==> src/rtl/lsu_pkg.sv <==
// Shared types and constants for the load/store controller: op encodings,
// controller states, byte-enable lane patterns and the alignment rule.
package lsu_pkg;

  typedef enum logic [1:0] {
    OP_LWZ = 2'b00,
    OP_LHZ = 2'b01,
    OP_LBZ = 2'b10,
    OP_STW = 2'b11
  } op_e;

  typedef enum logic [1:0] {
    IDLE = 2'b00,
    RF   = 2'b01,
    MEM  = 2'b10,
    RESP = 2'b11
  } state_e;

  localparam logic [3:0] BE_NONE = 4'b0000;
  localparam logic [3:0] BE_BYTE = 4'b0001;
  localparam logic [3:0] BE_HALF = 4'b0011;
  localparam logic [3:0] BE_WORD = 4'b1111;

  function automatic logic misaligned(input op_e op, input logic [1:0] ea_lo);
    logic bad;
    bad = 1'b0;
    case (op)
      OP_LWZ, OP_STW: bad = (ea_lo != 2'b00);
      OP_LHZ:         bad = ea_lo[0];
      default:        bad = 1'b0;
    endcase
    return bad;
  endfunction

endpackage

==> src/rtl/lsu_align.sv <==
// Lane steering: byte enables from op and EA[1:0], and zero-extended load
// data extracted from the little-endian memory word. Purely combinational.
module lsu_align
  import lsu_pkg::*;
(
  input  op_e         op,
  input  logic [1:0]  ea_lo,
  input  logic [31:0] rdata,
  output logic [3:0]  be,
  output logic [31:0] ldata
);

  always_comb begin
    be    = BE_NONE;
    ldata = '0;
    case (op)
      OP_LWZ: begin
        be    = BE_WORD;
        ldata = rdata;
      end
      OP_LHZ: begin
        be    = BE_HALF << ea_lo;
        ldata = 32'(16'(rdata >> {ea_lo, 3'b000}));
      end
      OP_LBZ: begin
        be    = BE_BYTE << ea_lo;
        ldata = 32'(8'(rdata >> {ea_lo, 3'b000}));
      end
      default: begin
        be    = BE_WORD;
        ldata = '0;
      end
    endcase
  end

endmodule

==> src/rtl/lsu_ctrl.sv <==
// Sequences one D-form load/store: RF read, EA + alignment check, memory
// req/ack with timeout, then load writeback; outputs decode from state only.
module lsu_ctrl
  import lsu_pkg::*;
#(
  parameter int ADDR_W  = 32,
  parameter int TIMEOUT = 15
) (
  input  logic              clk,
  input  logic              reset,
  input  logic              issue_valid,
  output logic              issue_ready,
  input  logic [1:0]        issue_op,
  input  logic [4:0]        issue_ra,
  input  logic [4:0]        issue_rt,
  input  logic [15:0]       issue_d,
  output logic [4:0]        rf_raddr_a,
  output logic [4:0]        rf_raddr_b,
  input  logic [31:0]       rf_rdata_a,
  input  logic [31:0]       rf_rdata_b,
  output logic              rf_we,
  output logic [4:0]        rf_waddr,
  output logic [31:0]       rf_wdata,
  output logic              mem_req,
  output logic              mem_we,
  output logic [ADDR_W-1:0] mem_addr,
  output logic [3:0]        mem_be,
  output logic [31:0]       mem_wdata,
  input  logic              mem_ack,
  input  logic [31:0]       mem_rdata,
  output logic              done,
  output logic              err
);

  localparam logic [7:0] TIMEOUT_CNT = 8'(TIMEOUT);

  state_e      state_q, state_d;
  op_e         op_q, op_d;
  logic [4:0]  ra_q, ra_d;
  logic [4:0]  rt_q, rt_d;
  logic [15:0] d_q, d_d;
  logic [31:0] ea_q, ea_d;
  logic [31:0] sdata_q, sdata_d;
  logic [31:0] ldata_q, ldata_d;
  logic [7:0]  cnt_q, cnt_d;
  logic        err_q, err_d;

  logic [3:0]  align_be;
  logic [31:0] align_ldata;

  lsu_align u_align (
    .op    (op_q),
    .ea_lo (ea_q[1:0]),
    .rdata (mem_rdata),
    .be    (align_be),
    .ldata (align_ldata)
  );

  always_comb begin
    state_d = state_q;
    op_d    = op_q;
    ra_d    = ra_q;
    rt_d    = rt_q;
    d_d     = d_q;
    ea_d    = ea_q;
    sdata_d = sdata_q;
    ldata_d = ldata_q;
    cnt_d   = cnt_q;
    err_d   = err_q;

    issue_ready = (state_q == IDLE);
    rf_raddr_a  = (state_q == RF) ? ra_q : 5'd0;
    rf_raddr_b  = (state_q == RF) ? rt_q : 5'd0;
    mem_req     = (state_q == MEM);
    mem_we      = (state_q == MEM) && (op_q == OP_STW);
    mem_addr    = (state_q == MEM) ? ea_q[ADDR_W-1:0] : '0;
    mem_be      = (state_q == MEM) ? align_be : BE_NONE;
    mem_wdata   = ((state_q == MEM) && (op_q == OP_STW)) ? sdata_q : 32'd0;
    done        = (state_q == RESP);
    err         = (state_q == RESP) && err_q;
    rf_we       = (state_q == RESP) && !err_q && (op_q != OP_STW);
    rf_waddr    = rf_we ? rt_q : 5'd0;
    rf_wdata    = rf_we ? ldata_q : 32'd0;

    case (state_q)
      IDLE: begin
        if (issue_valid) begin
          op_d    = op_e'(issue_op);
          ra_d    = issue_ra;
          rt_d    = issue_rt;
          d_d     = issue_d;
          state_d = RF;
        end
      end
      RF: begin
        // r0 as a base reads as zero; as a load target it is a real register
        ea_d    = ((ra_q == 5'd0) ? 32'd0 : rf_rdata_a) + {{16{d_q[15]}}, d_q};
        sdata_d = rf_rdata_b;
        cnt_d   = 8'd0;
        if (misaligned(op_q, ea_d[1:0])) begin
          err_d   = 1'b1;
          state_d = RESP;
        end else begin
          err_d   = 1'b0;
          state_d = MEM;
        end
      end
      MEM: begin
        // ack is checked first so an ack on the final allowed cycle succeeds
        if (mem_ack) begin
          ldata_d = align_ldata;
          state_d = RESP;
        end else begin
          cnt_d = cnt_q + 8'd1;
          if (cnt_d == TIMEOUT_CNT) begin
            err_d   = 1'b1;
            state_d = RESP;
          end
        end
      end
      default: state_d = IDLE;
    endcase
  end

  always_ff @(posedge clk) begin
    if (!reset) begin
      state_q <= IDLE;
      op_q    <= OP_LWZ;
      ra_q    <= '0;
      rt_q    <= '0;
      d_q     <= '0;
      ea_q    <= '0;
      sdata_q <= '0;
      ldata_q <= '0;
      cnt_q   <= '0;
      err_q   <= 1'b0;
    end else begin
      state_q <= state_d;
      op_q    <= op_d;
      ra_q    <= ra_d;
      rt_q    <= rt_d;
      d_q     <= d_d;
      ea_q    <= ea_d;
      sdata_q <= sdata_d;
      ldata_q <= ldata_d;
      cnt_q   <= cnt_d;
      err_q   <= err_d;
    end
  end

endmodule

==> config.mk <==
export PLATFORM = asap7
export DESIGN_NAME = lsu_ctrl
export DESIGN_NICKNAME = d
export VERILOG_FILES = /design/src/rtl/lsu_pkg.sv /design/src/rtl/lsu_align.sv /design/src/rtl/lsu_ctrl.sv
export SDC_FILE = /design/constraint.sdc
export NUM_CORES = 1
export LEC_CHECK = 0
export BUFFER_PORTS_ARGS = -buffer_cell BUFx2_ASAP7_75t_R
export CORE_ASPECT_RATIO = 0.6
export CORE_MARGIN = 2
export CORE_UTILIZATION = 50
export CORNER = WC
export DETAILED_ROUTE_END_ITERATION = 8
export PLACE_DENSITY = 0.8
export SYNTH_ARGS = -nofsm -noshare
export SYNTH_HDL_FRONTEND = slang
export SYNTH_SLANG_ARGS = --single-unit
==> constraint.sdc <==
# times in ps, capacitances in fF
create_clock -name clk -period 1655 [get_ports clk]
set_input_delay 413.75 -clock clk [delete_from_list [all_inputs] [get_ports clk]]
set_output_delay 413.75 -clock clk [all_outputs]
set_load 2 [all_outputs]
Word-level counts from Yosys, hierarchy flattened

Index checks and enable logic that the tools add are counted.

Latch bits: 0
Output and inout port bits: 121
Bits in registers: 135
Memory bits (read-only): 0
Word-level logic and storage cells: 66
Input bits: 128
Memories: 0
Memory bits (writable): 0

Reduce and logical (&&, ||, !) cells: 16
Equality and inequality tests: 12
Mux-type cells: 23
$add $sub $neg: 2
Bitwise gates (word level): 0
Shift-type cells: 3
Order comparisons: 0
Multipliers: 0
Div/mod/pow operators: 0

Operators with widths:

| cell                | count |
|---|---|
| $mux 32             | 4 |
| $pmux 32 s3         | 1 |
| $add 32x32->32      | 1 |
| $shr 32x5->16       | 1 |
| $pmux 8 s2          | 1 |
| $mux 5              | 3 |
| $add 8x1->8 const B | 1 |
| $eq 2x2->1 const B  | 4 |
| $eq 8x4->1 const B  | 1 |
| $mux 8              | 1 |
| $pmux 4 s2          | 1 |
| $reduce_and 2->1    | 4 |
| $mux 2              | 3 |
| $ne 2x2->1 const B  | 3 |
| $pmux 2 s3          | 1 |
| $logic_not 5->1     | 1 |
| $mux 1              | 5 |
| $eq 2x1->1 const B  | 2 |
| $logic_and 1x1->1   | 4 |
| $logic_not 2->1     | 2 |
| $mux 4              | 1 |
| $pmux 1 s2          | 2 |
| $reduce_bool 2->1   | 2 |
| $shl 1x2->4 const A | 1 |
| other kinds (6)     | 6 |

Depth between registers and ports, before layout

Gate-level depths: netlist of run 1.

Depth after elaboration: 8
Mapped depth: 17
Mapped depth without buffers: 13

Hierarchy

From an unflattened synthesis of run 1, not the netlist that was laid out.

Cell total of the unflattened synthesis: 1,325
Area total of the unflattened synthesis: 152.507 um2

Modules (own cells, without submodules):

| module    | instances | sequential area each (um2) | area each (um2) | cells an instance |
|---|---|---|---|---|
| lsu_ctrl  | 1         | 39.366                     | 140.974         | 1,205 |
| lsu_align | 1         | 0.000                      | 11.533          | 120 |

Worst setup path after synthesis of run 1

Ideal clock, no wire load.

Kind: input -> register
Start: input port rf_rdata_a[0]
End: register ea_q[20]
Library setup time: 27.3 ps
Stages on the path: 13
Buffers on the path: 1
Arrival: 952.5 ps
Required time: 1,627.7 ps
Path slack: 675.2 ps
Cells stage by stage: INVx1 -> OR3x1 -> FAx1 -> NOR2x1 -> OR4x1 -> OA211x2 -> NAND2x1 -> AOI221x1 -> OAI21x1 -> XNOR2x2 -> NAND2x1 -> OA211x2 -> BUFx3

Longest elaborated chain between the ends: 2

Ends and longest elaborated chain:

| item                   | line            | RTL |
|---|---|---|
| start: declaration     | lsu_ctrl.sv:19  | `input logic [31:0] rf_rdata_a,` |
| $mux 32                | lsu_ctrl.sv:97  | `ea_d = ((ra_q == 5'd0) ? 32'd0 : rf_rdata_a) + {{16{d_q[15]}}, d_q};` |
| $add 32x32->32         | lsu_ctrl.sv:97  |  |
| end signal: assignment | lsu_ctrl.sv:132 | `ea_q <= '0;` |
| end signal: assignment | lsu_ctrl.sv:143 | `ea_q <= ea_d;` |
| end: declaration       | lsu_ctrl.sv:42  | `logic [31:0] ea_q, ea_d;` |

No other way between the ends.
A chain may end at the register's enable or synchronous reset.

Final worst setup path of run 1

Start: register state_q[1]
End: output port mem_wdata[14]

Longest elaborated chain between the ends: 3

Ends and longest elaborated chain:

| item                     | line            | RTL |
|---|---|---|
| start: declaration       | lsu_ctrl.sv:37  | `state_e state_q, state_d;` |
| start signal: assignment | lsu_ctrl.sv:138 | `state_q <= state_d;` |
| $eq 2x2->1               | lsu_ctrl.sv:78  | `mem_wdata = ((state_q == MEM) && (op_q == OP_STW)) ? sdata_q : 32'd0;` |
| $logic_and 1x1->1        | lsu_ctrl.sv:78  |  |
| $mux 32                  | lsu_ctrl.sv:78  |  |
| end: declaration         | lsu_ctrl.sv:28  | `output logic [31:0] mem_wdata,` |

No other way between the ends.

==> results of run 1 <==
==> logic make-up after synthesis <==
| kind of cell | after synthesis |
|---|---|
| AO/OA/AOI/OAI | 338 |
| XOR/XNOR | 48 |
| adder cells (fa/ha/maj) | 5 |
| buffers and inverters | 266 |
| flip-flops | 135 |
| AND/OR/NAND/NOR | 470 |
==> how the worst min path moves through the flow <==
stage | slack, ps | end | from | cells after the start
after floorplan | 78 | ea_q[28] | ea_q[28] | 1
after global placement | 83 | ea_q[28] | ea_q[28] | 1
after detailed placement | 84 | ea_q[24] | ea_q[24] | 1
after CTS | 85 | ea_q[24] | ea_q[24] | 1
after global routing | 86 | ea_q[24] | ea_q[24] | 1
final | 86 | ea_q[24] | ea_q[24] | 1
==> worst max-delay path: stages (launching register included) <==
cell	delay, ps
DFFHQNx1	121
INVx1	112
NAND2x1	64
INVx2	42
NAND2x1	64
BUFx2	138
NOR2x1	47
BUFx2	46
==> registers in the layout, summed over array words and instances (netlist names) <==
name / flops
ea_q: 32
ldata_q: 32
sdata_q: 32
d_q: 16
cnt_q: 8
ra_q: 5
rt_q: 5
op_q: 2
state_q: 2
err_q: 1
==> power by group <==
group	internal [mW]	switching (mW)
Sequential	0.0928	0.0100
Combinational	0.0525	0.0547
Clock	0.0648	0.0380
==> layer usage <==
layer	share of wire [%]	vias to the layer above	track usage [%]
M7	0	-	0
M6	0	2	0
M5	5.8	2	3.468
M4	14	198	4.212
M3	41	917	16.24
M2	40	6233	24.36
M1	-	4479	-
==> placed cells by master (no fill, tap or decap), types with 4 or more instances in the layout <==
cell,count
OAI21x1,16
XOR2x2,6
DFFHQNx1,134
INVx5,5
NOR3x1,4
BUFx10,4
OA211x2,115
AOI21x1,6
BUFx16f,16
MAJx2,4
NOR2x1,154
AO21x1,80
OR2x2,9
AND2x2,78
OA21x2,48
AO221x1,21
AND3x1,59
AND5x1,4
AO22x1,20
AO32x1,14
BUFx2,255
NAND2x1,92
AND4x1,17
INVx1,87
OR3x1,21
AOI211x1,4
XNOR2x2,40
INVx3,4
OR4x1,23
==> per-stage QoR <==
| stage | total power, mW | std cells | setup slack [ps] |
|---|---|---|---|
| 3_3_place_gp | 0.2117 | 1439 | 628.3 |
| 5_1_grt | 0.3240 | 1471 | 431.6 |
| 2_1_floorplan | 0.2062 | 1262 | 675.2 |
| 4_1_cts | 0.3149 | 1471 | 476.9 |
| 6_report | 0.3149 | 1471 | 476.0 |
| 3_5_place_dp | 0.2128 | 1439 | 603.4 |
==> layout make-up <==
cell class	count	area (µm²)
multi-input combinational	861	89.77
sequential	135	39.38
fill	1536	123.4
tap	96	2.799
timing repair buffer	259	18.98
inverter	88	3.864
clock inverter	11	1.239
clock buffer	21	6.124
==> results, run 1 <==
- The finished cells cover about 160 µm².
- The final global-route overflow total is 0.
- Following the worst setup path forward leads to its endpoint at mem_wdata[14].
- At the end of routability-driven placement, the weighted congestion stood at roughly 0.60.
- The sequential-to-total area share from yosys stat is 26.86%.
- The pre-antenna-repair detailed-routing pass consisted of 4 iterations.
- The root buffer cell is BUFx8.
- The worst register-to-register path has a setup slack of around 860 ps.
- The placed standard-cell area is between 150 and 200 µm².
- The compound-gate portion of the synthesized area is between 20% and 30%.
- In the final design database the tool counted about 1500 nets.
- The hold slack is roughly 86 ps.
- The number of clock buffers inserted by TritonCTS is 17.
- The number of instances resized during post-cts repair is 0.
- Measured on the finished design, the core utilization comes to a little under three fifths.
- The relative slew slack is around 14%.
- The xor-xnor portion of the synthesized cell area is under 10%.
- The total via count in the routed design is about 12000.
- The sum of M3 wire segment lengths after detailed routing is 1.550 mm.
- The routed design could run at a clock period as short as roughly 1200 ps.
- The area of the mapped netlist is approximately 150 µm².
- The final layout contains routed wiring with a total length of 3.800 mm.
- The number of max-slew violations in the final report was 0.
- No sink is reached through more buffers than the 2 on the longest clock path.
- In the post-synthesis netlist, the biggest area contributors are DFFHQNx1 27%, NOR2x1 9.2%, OA211x2 9.2%.
- The synthesized design spends more area on one cell type than any other, namely DFFHQNx1.
- The routed length on M2 is 1.510 mm.
- At the worst endpoint, the required time is 1241 ps.
- After clock tree synthesis, the clock-pin slew on the worst setup and hold paths is ~20 ps.
- In this run, synthesis produced a sequential element count of roughly 140.
- Across the VDD grid, the largest voltage drop is 0.001691 V.
- The clock tree from TritonCTS is done.
- The via count of the first global-routing pass came to 10240.
- For the worst setup path, the data arrival time is 765 ps.
- On the final layout, the worst clock skew is 9.369 ps.
- For the final routed database, the setup TNS stands at 0 ps.
- By instance count, the leading cell after synthesis is BUFx2.
- The flip-flop cell with the highest count after synthesis is DFFHQNx1.
- The number of cell rows is 48.
- Each instance of the synthesized netlist takes up on average ~0.12 µm².
- The type of the worst setup path is register to output port.
- Derived from the worst setup path, the maximum achievable clock frequency is between 800 and 900 MHz.
- The number of failing hold endpoints at the final stage is 0.
- In this run, the number of DRC markers left after iteration 0 of detailed routing was around 290.
- The floorplan die width is 26.10 µm.
- The global routing usage summed across all routing layers is 9.790%.
- Cells with a size suffix above 1 make up between 40 and 50% of the layout.
- The commonest cells after synthesis are 169 x BUFx2, 154 x NOR2x1, 135 x DFFHQNx1.
- The routed wire length on M4 is approximately 520 µm.
- The share of synthesized area in the top cell type comes to between 20% and 30%.
- The number of nets in the synthesized netlist is around 1400.
- The first-pass GRT wire length is ~5.7 mm.
- By area, the combinational part of the netlist is dominated by simple AND/OR/NAND/NOR gates.
- Setup repair after global routing left no endpoint under its margin.
- The height of the die is between 15 and 20 µm.
- The warning count from the yosys run is 1.
- The count of nets left with antenna violations after detail routing is 0.
- Once the floorplan was initialized, standard cells occupied between 50% and 60% of the core.
- Dividing the detail-routed wire length by the instance count gives between 2 and 3 µm.
- The min-delay analysis places its worst path in the category register to register.
- The proportion of register bits with asynchronous set or reset after synthesis is 0%.
- The leakage component of the power is roughly 2100 nW.
- The maximum number of pins on one net before global-route repair is 70.
- The type of destination of the critical path is an output port.
- Measured in cells, the most critical reg-to-reg path has a length of 9.
- The floorplan step defined a core boundary enclosing between 200 and 300 µm².
- The endpoint identified for the worst register-to-register timing path is ea_q[29].
- The number of H-tree levels is 4.
- Power spread over the standard cell area amounts to 1942 nW/µm².
- The area of the die is ~450 µm².
- Buffers added to address setup during post-CTS repair amount to 0.
- The adder-cell share of the synthesized area is less than 1%.
- The count of max-cap constraint violations is 0.
- The number of antenna cells inserted is 0.
- The post-synthesis instance total is about 1300.
- The critical path starts at state_q[1].
- roughly 250 I/O pins were placed.
- Setup violations remaining at the end of the flow were counted as 0.
- The hold buffer count at cts is 0.
- The number of sinks driven by the clock tree is roughly 140.
- After Yosys synthesis, and, or, nand and nor cells account for between 20% and 30% of the synthesized area.
- The slew at the pin with the worst max-slew slack is approximately 280 ps.
- After detailed routing, the number of remaining DRC violations is 0.
- STA classifies the critical path startpoint as a register.
- Dividing the final minimum period by the clock period gives 71.24%.
- The highest net fanout along the worst path is 29.
- The quantity of I/O buffers inserted on ports is about 250.
- The clock network latency to the later pin of the worst-skew pair is approximately 110 ps.
- In this run, distinct cell masters in the synthesized netlist total 46.
- The number of vias per cell after detailed routing is around 8.
- The flow ran to the end, and the final reports show no timing, DRC or antenna violations.
- The signed area change from the synthesized netlist to the final layout is 10.63%.
- Once detailed placement completed, the half-perimeter wirelength came to 2.923 mm.
- The worst flop-to-flop path startpoint is ra_q[2].
Power figures use the tool's default switching activity.
==> run 2: changes to the inputs <==
PLACE_DENSITY = 0.83   (was 0.8)
clock period = 1045 ps   (was 1655 ps; I/O delays follow)
==> run 2 against run 1 <==
Effect of this change:
- sequential share of layout area down 0.13 points
- total power up 62%
- setup slack worse by 300 ps
- clock-buffer cell count unchanged
- first-iteration DRC count down 0.69%
- global-route usage up 0.19 points
- wire length up 1.1%
- via count up 0.63%
- utilization up 0.32 points
- critical endpoint is now mem_be[2]
- clock power up 70%
- sequential power up 58%
==> results, run 2 (same netlist as run 1, synthesis figures left out) <==
- The routability congestion estimate from global placement came to 0.6113 (+1.3%).
- The achievable clock frequency is ~1100 MHz.
- The via count of the first global-routing pass is 10460 (+2.2%).
- CTS placed an instance of BUFx8 at the clock tree root.
- The number of sinks driven by the clock tree is 135 (unchanged).
- The slew at the pin with the worst max-slew slack is 273.9 ps (-1.929 ps).
- The critical hold path startpoint is ea_q[28].
- The effective utilization at floorplan is 51.33% (unchanged).
- The maximum buffer depth of the clock tree is 2 (unchanged).
- The total design power is 0.5098 mW (+62%).
- The first-pass GRT wire length is 5.793 mm (+1.9%).
- The DRC violation count after routing is 0 (unchanged).
- The slowest library cell on the worst path is DFFHQNx1.
- The routed length per instance was 2.611 µm (+1.1%).
- The worst reg2reg path depth is 12 (+3).
- The critical path data arrival time was 613 ps (-153 ps).
- The relative slew slack is 14.40% (+0.60 points).
- The clock network latency to the later pin of the worst-skew pair was 118 ps (+4 ps).
- The worst endpoint required time is 784 ps (-458 ps).
- The power density over the cells is 3127 nW/µm² (+61%).
- The hold buffer count at cts is 0 (unchanged).
- The endpoint identified for the worst register-to-register timing path is ea_q[28].
- The hold slack is 83.56 ps (-2.415 ps).
- The worst flop-to-flop path startpoint is ra_q[3].
- The number of fillers in the final layout is 1475 (-4.0%).
- The peak supply drop is 0.002919 V (+73%).
- The global routing usage summed across all routing layers is 9.981% (+0.19 points).
- The final global-route overflow total is 0 (unchanged).
- The hold-critical path depth was 1 (unchanged).
- The number of H-tree levels is 4 (unchanged).
- The quantity of I/O buffers inserted on ports was 248 (unchanged).
- The total I/O pin count was 249 (unchanged).
- The register clock-pin slew on the reported worst setup and hold paths is 20 ps (about the same).
- The area of the die is 450.6 µm² (unchanged).
- The DRC marker count from the first detailed-route iteration is 289 (-0.69%).
- The number of antenna cells inserted is 0 (unchanged).
- The worst setup slack for register-to-register paths is 236 ps (-621 ps).
- The highest net fanout along the worst path is 16 (-45%).
- The number of vias per cell after detailed routing came to 8.088 (+0.56%).
- The min-delay analysis places its worst path in the category register to register.
- The number of instances resized during post-cts repair came to 0 (unchanged).
- The most common cell after layout, fill and taps aside is BUFx2.
- The period utilization is a little over four fifths.
- The cell area after layout came to 163.1 µm² (+0.56%).
- In the layout the commonest cells are 254 x BUFx2, 154 x NOR2x1, 134 x DFFHQNx1.
- The number of clock buffers inserted by TritonCTS is 17 (unchanged).
- The maximum number of pins on one net before global-route repair came to 84 (+20%).
- The final setup violation count is 0 (unchanged).
- The number of failing hold endpoints at the final stage is 0 (unchanged).
- The count of max-cap constraint violations is 0 (unchanged).
- The path with the worst hold slack has its endpoint at ea_q[28].
- The post-route setup TNS is 0 ps (unchanged).
- The run finished with clean final reports.
- The placed standard-cell area was 154.9 µm² (about the same).
- The total length of routed wires is 3.843 mm (+1.1%).
- The critical path goes through INVx1, AND2x2, OA21x2, OR3x1, AND2x2, BUFx2.
- The core footprint came to 285.5 µm² (unchanged).
- The routed wire length on M4 is 583 µm (+12%).
- The net total in the final layout was 1492 (+0.067%).
- The number of buffers added for setup after CTS is 0 (unchanged).
- The utilization after layout is 57.11% (+0.32 points).
- In this design, the critical path's most frequently occurring cell is AND2x2.
- The shortest clock period the worst path allows after layout is slightly below 900 ps.
- The detailed-router iteration count before antenna repair is 5 (+1).
- The number of cell rows is 48 (unchanged).
- The leakage component of the power was 2130 nW (+0.89%).
- The height of the die is 17.26 µm (unchanged).
- The clock tree from TritonCTS is done.
- The total via count in the routed design is 11910 (+0.63%).
- STA classifies the critical path startpoint as a register.
- The count of nets left with antenna violations after detail routing is 0 (unchanged).
- The number of max-slew violations in the final report was 0 (unchanged).
- The sum of M3 wire segment lengths after detailed routing is 1.531 mm (-1.2%).
- STA classifies the critical path endpoint as an output port.
- The critical path is of the register to output port type.
- In the final layout, the registers with the most flip-flops are ea_q (32), ldata_q (32), sdata_q (32).
- The stage delay of the slowest cell on the critical path was 141 ps (+3 ps).
- The share of cells above drive strength 1 came to 44.19% (about the same).
- The routed length on M2 is 1.486 mm (-1.6%).
- Relative to the synthesized area, the layout overhead comes to 11.25%.
- The worst clock skew is 13.47 ps (+4.096 ps).
- The floorplan die width is 26.10 µm (unchanged).
- Setup repair after global routing left no endpoint under its margin.
- The detailed-placement wirelength estimate was 2.980 mm (+1.9%).
## run 2: worst max-delay path by stage
| stage | depth (start not counted) | end | slack, ps | startpoint |
|---|---|---|---|---|
| global placement | 13 | ea_q[28] | 176 | rf_rdata_a[0] |
| floorplan | 17 | ea_q[20] | 214 | ra_q[3] |
| finish | 6 | mem_be[2] | 171 | ea_q[0] |
| global route | 6 | mem_be[2] | 155 | ea_q[0] |
| CTS | 6 | mem_be[2] | 184 | ea_q[0] |
| detailed placement | 13 | ea_q[28] | 163 | rf_rdata_a[0] |
## run 2: per-stage QoR
step,worst slack [ps],instances
after floorplan,214.3,1262
after global placement,176.0,1440
after detailed placement,163.0,1440
after CTS,183.9,1472
after global routing,154.5,1472
final,171.2,1472
## run 2: cell type report
cell class / count / area, µm² / share of cell area, %
clock buffers: 21 / 6.590 / 4.041
clock inverters: 11 / 1.575 / 0.9657
inverters: 88 / 3.864 / 2.369
multi-input cells: 861 / 89.77 / 55.05
flip-flops and latches: 135 / 39.38 / 24.15
well taps: 96 / 2.799 / 1.717
repair buffers: 260 / 19.09 / 11.70
## run 2: where the power goes
group	switching, mW	leakage (nW)	internal, mW
logic	0.0867	1600	0.0832
clock network	0.0625	166	0.113
registers	0.0158	362	0.147
## run 2: worst max-delay path: cells and delay by family, from the launching register on
kind            cells  cell delay (ps)
compound gates      1               44
buf+inv             2              152
flops               1              141
simple gates        3              155
## run 2: layer usage
layer	global-route usage, %	share of wire [%]	vias to the layer above
M7	0	0	-
M6	0	0	4
M5	3.902	6.3	4
M4	4.537	15	199
M3	16.16	40	959
M2	24.77	39	6257
M1	-	-	4482
==> run 3: changes to the inputs <==
PLACE_DENSITY = 0.8   (was 0.83)
clock period = 902 ps   (was 1045 ps; I/O delays follow)
==> run 3 against run 2 <==
Effect of this change:
- critical path depth rose by 1
- sequential power increased by 15%
- via count shrank 0.21%
- hold slack better by 3.0 ps
- combinational power grew 17%
- register-to-register slack worse by 59 ps
- first-iteration DRC count grew 37%
- critical endpoint is now mem_wdata[9]
- largest power group is now combinational logic
==> results, run 3 (same netlist as run 1, synthesis figures left out) <==
- The DRC violation count after routing is 0 (unchanged).
- The total via count in the routed design is 11880 (-0.21%).
- The highest net fanout along the worst path is 29 (+13).
- The root buffer cell is BUFx8.
- The area of the die is 450.6 µm² (unchanged).
- The quantity of I/O buffers inserted on ports was 248 (unchanged).
- The worst hold path begins at ea_q[24].
- The sum of M3 wire segment lengths after detailed routing is 1.502 mm (-1.9%).
- The first-pass GRT wire length is 5.710 mm (-1.4%).
- The shortest clock period the worst path allows after layout is 842.2 ps.
- The maximum buffer depth of the clock tree was 2 (unchanged).
- The net total in the final layout was 1495 (+0.20%).
- The number of failing hold endpoints at the final stage came to 0 (unchanged).
- The library cells used most frequently in the layout, excluding fill and tap cells, are 255 x BUFx2, 154 x NOR2x1, 134 x DFFHQNx1.
- The slowest library cell on the worst path is DFFHQNx1.
- The register clock-pin slew on the reported worst setup and hold paths came to 20 ps (about the same).
- The cell count after placement is 1443 (+0.21%).
- The hold buffer count at cts is 0 (unchanged).
- The number of instances resized during post-cts repair is 0 (unchanged).
- The clock network latency to the later pin of the worst-skew pair came to 114 ps (-4 ps).
- The number of H-tree levels is 4 (unchanged).
- The post-route setup TNS is 0 ps (unchanged).
- The floorplan die width is 26.10 µm (unchanged).
- The number of cell rows is 48 (unchanged).
- The largest registers in the layout are ea_q (32), ldata_q (32), sdata_q (32).
- The run finished with clean final reports.
- Based on the critical path, the design can be clocked at up to 1187 MHz.
- The core footprint is 285.5 µm² (unchanged).
- The critical path data arrival time is 617 ps (+4 ps).
- The library cell used most frequently in the layout, excluding fill and tap cells, is BUFx2.
- The relative slew slack is 25.25% (+11 points).
- The worst endpoint required time is 677 ps (-107 ps).
- The type of destination of the critical path is an output port.
- The count of nets left with antenna violations after detail routing is 0 (unchanged).
- The height of the die was 17.26 µm (unchanged).
- The worst clock skew is 9.908 ps (-3.558 ps).
- The number of max-slew violations in the final report was 0 (unchanged).
- The min-delay analysis places its worst path in the category register to register.
- The detailed-placement wirelength estimate is 2.936 mm (-1.5%).
- The period utilization is between 90% and 100%.
- The worst reg2reg path depth is 12 (unchanged).
- The number of antenna cells inserted came to 0 (unchanged).
- The number of vias per cell after detailed routing is 8.054 (-0.41%).
- The number of buffers added for setup after CTS is 0 (unchanged).
- The signed area change from the synthesized netlist to the final layout is 11.22% (about the same).
- The routed length on M2 came to 1.508 mm (+1.5%).
- The worst flop-to-flop path startpoint is ra_q[2].
- The routed wire length on M4 is 558 µm (-4.3%).
- The slew at the pin with the worst max-slew slack was 239.2 ps (-34.72 ps).
- The most repeated library cell on the critical path is NAND2x1.
- The routed length per instance is 2.584 µm (-1.0%).
- The number of fillers in the final layout is 1484 (+0.61%).
- The launching instance or port of the critical path is state_q[1].
- The clock tree from TritonCTS is done.
- The DRC marker count from the first detailed-route iteration is 395 (+37%).
- The critical path is of the register to output port type.
- The leakage component of the power was 2133 nW (+0.13%).
- The hold-critical path depth is 1 (unchanged).
- The power density over the cells is 3603 nW/µm² (+15%).
- Setup repair after global routing left no endpoint under its margin.
- The total length of routed wires is 3.811 mm (-0.83%).
- The count of max-cap constraint violations was 0 (unchanged).
- The number of sinks driven by the clock tree is 135 (unchanged).
- The stage delay of the slowest cell on the critical path is 127 ps (-14 ps).
- The number of clock buffers inserted by TritonCTS was 17 (unchanged).
- The routability congestion estimate from global placement came to 0.6078 (-0.57%).
- The critical path goes through INVx1, NAND2x1, INVx2, NAND2x1, BUFx3, NOR2x1, BUFx2.
- The total I/O pin count is 249 (unchanged).
- The via count of the first global-routing pass came to 10180 (-2.7%).
- The peak supply drop came to 0.003133 V (+7.3%).
- The maximum number of pins on one net before global-route repair is 78 (-7.1%).
- The worst setup path is launched from a register.
- The non-filler instance count after layout came to 1475 (+0.20%).
- The global routing usage summed across all routing layers is 9.840% (-0.14 points).
- The share of cells above drive strength 1 is 44.31% (+0.12 points).
- The final global-route overflow total is 0 (unchanged).
- The final setup violation count was 0 (unchanged).
- The effective utilization at floorplan came to 51.33% (unchanged).
- The detailed-router iteration count before antenna repair came to 4 (-1).
==> run 3: cell count changes in the layout (fill, tap and decap cells not counted) <==
cell	change
BUFx2	+1
INVx6	-4
CKINVDCx8	-1
BUFx5	+1
INVx3	+2
BUFx3	+1
INVx5	+2
BUFx4f	+1
==> run 3: final cells by class <==
class | count | area (µm²) | share of cell area [%]
Multi-Input combinational cell | 861 | 89.77 | 55.07
Sequential cell | 135 | 39.38 | 24.16
Timing Repair Buffer | 263 | 19.36 | 11.88
Clock buffer | 22 | 6.707 | 4.114
Inverter | 88 | 3.864 | 2.370
Tap cell | 96 | 2.799 | 1.717
Clock inverter | 10 | 1.137 | 0.6976
==> run 3: routing by layer <==
| metal | share of wire, % | global-route usage [%] |
|---|---|---|
| M2 | 40 | 24.72 |
| M7 | 0 | 0 |
| M3 | 39 | 15.68 |
| M4 | 15 | 4.435 |
| M6 | 0 | 0 |
| M5 | 6.4 | 3.893 |
==> run 3: where the power goes <==
part | switching (mW) | leakage (nW) | total, mW | internal, mW
clock | 0.0698 | 162 | 0.200 | 0.130
combinational | 0.102 | 1610 | 0.200 | 0.0964
sequential | 0.0169 | 362 | 0.188 | 0.170
==> run 3: critical path, delay by kind of cell (launching register included) <==
family	cells	cell delay [ps]
buffers and inverters	4	224
DFF	1	127
and+or+nand+nor	3	138
==> run 3: per-stage QoR <==
step | cell area, µm² | hold slack [ps] | utilization [%] | setup WS [ps] | power, mW
final | 163.0 | 86.52 | 57.09 | 59.81 | 0.5874
after global routing | 163.0 | 89.02 | 57.09 | 34.50 | 0.6044
after CTS | 163.0 | 86.85 | 57.09 | 60.42 | 0.5882
after detailed placement | 155.2 | 86.32 | 54.35 | 83.50 | 0.3892
after global placement | 155.2 | 85.42 | 54.35 | 99.01 | 0.3872
after floorplan | 146.6 | 77.67 | - | 71.29 | 0.3767
==> run 3: worst paths after layout <==
path,endpoint,slack [ps]
hold reg to reg,ea_q[24],87
setup / recovery,mem_wdata[9],60
setup reg to reg,ea_q[28],177
hold / removal,ea_q[24],87
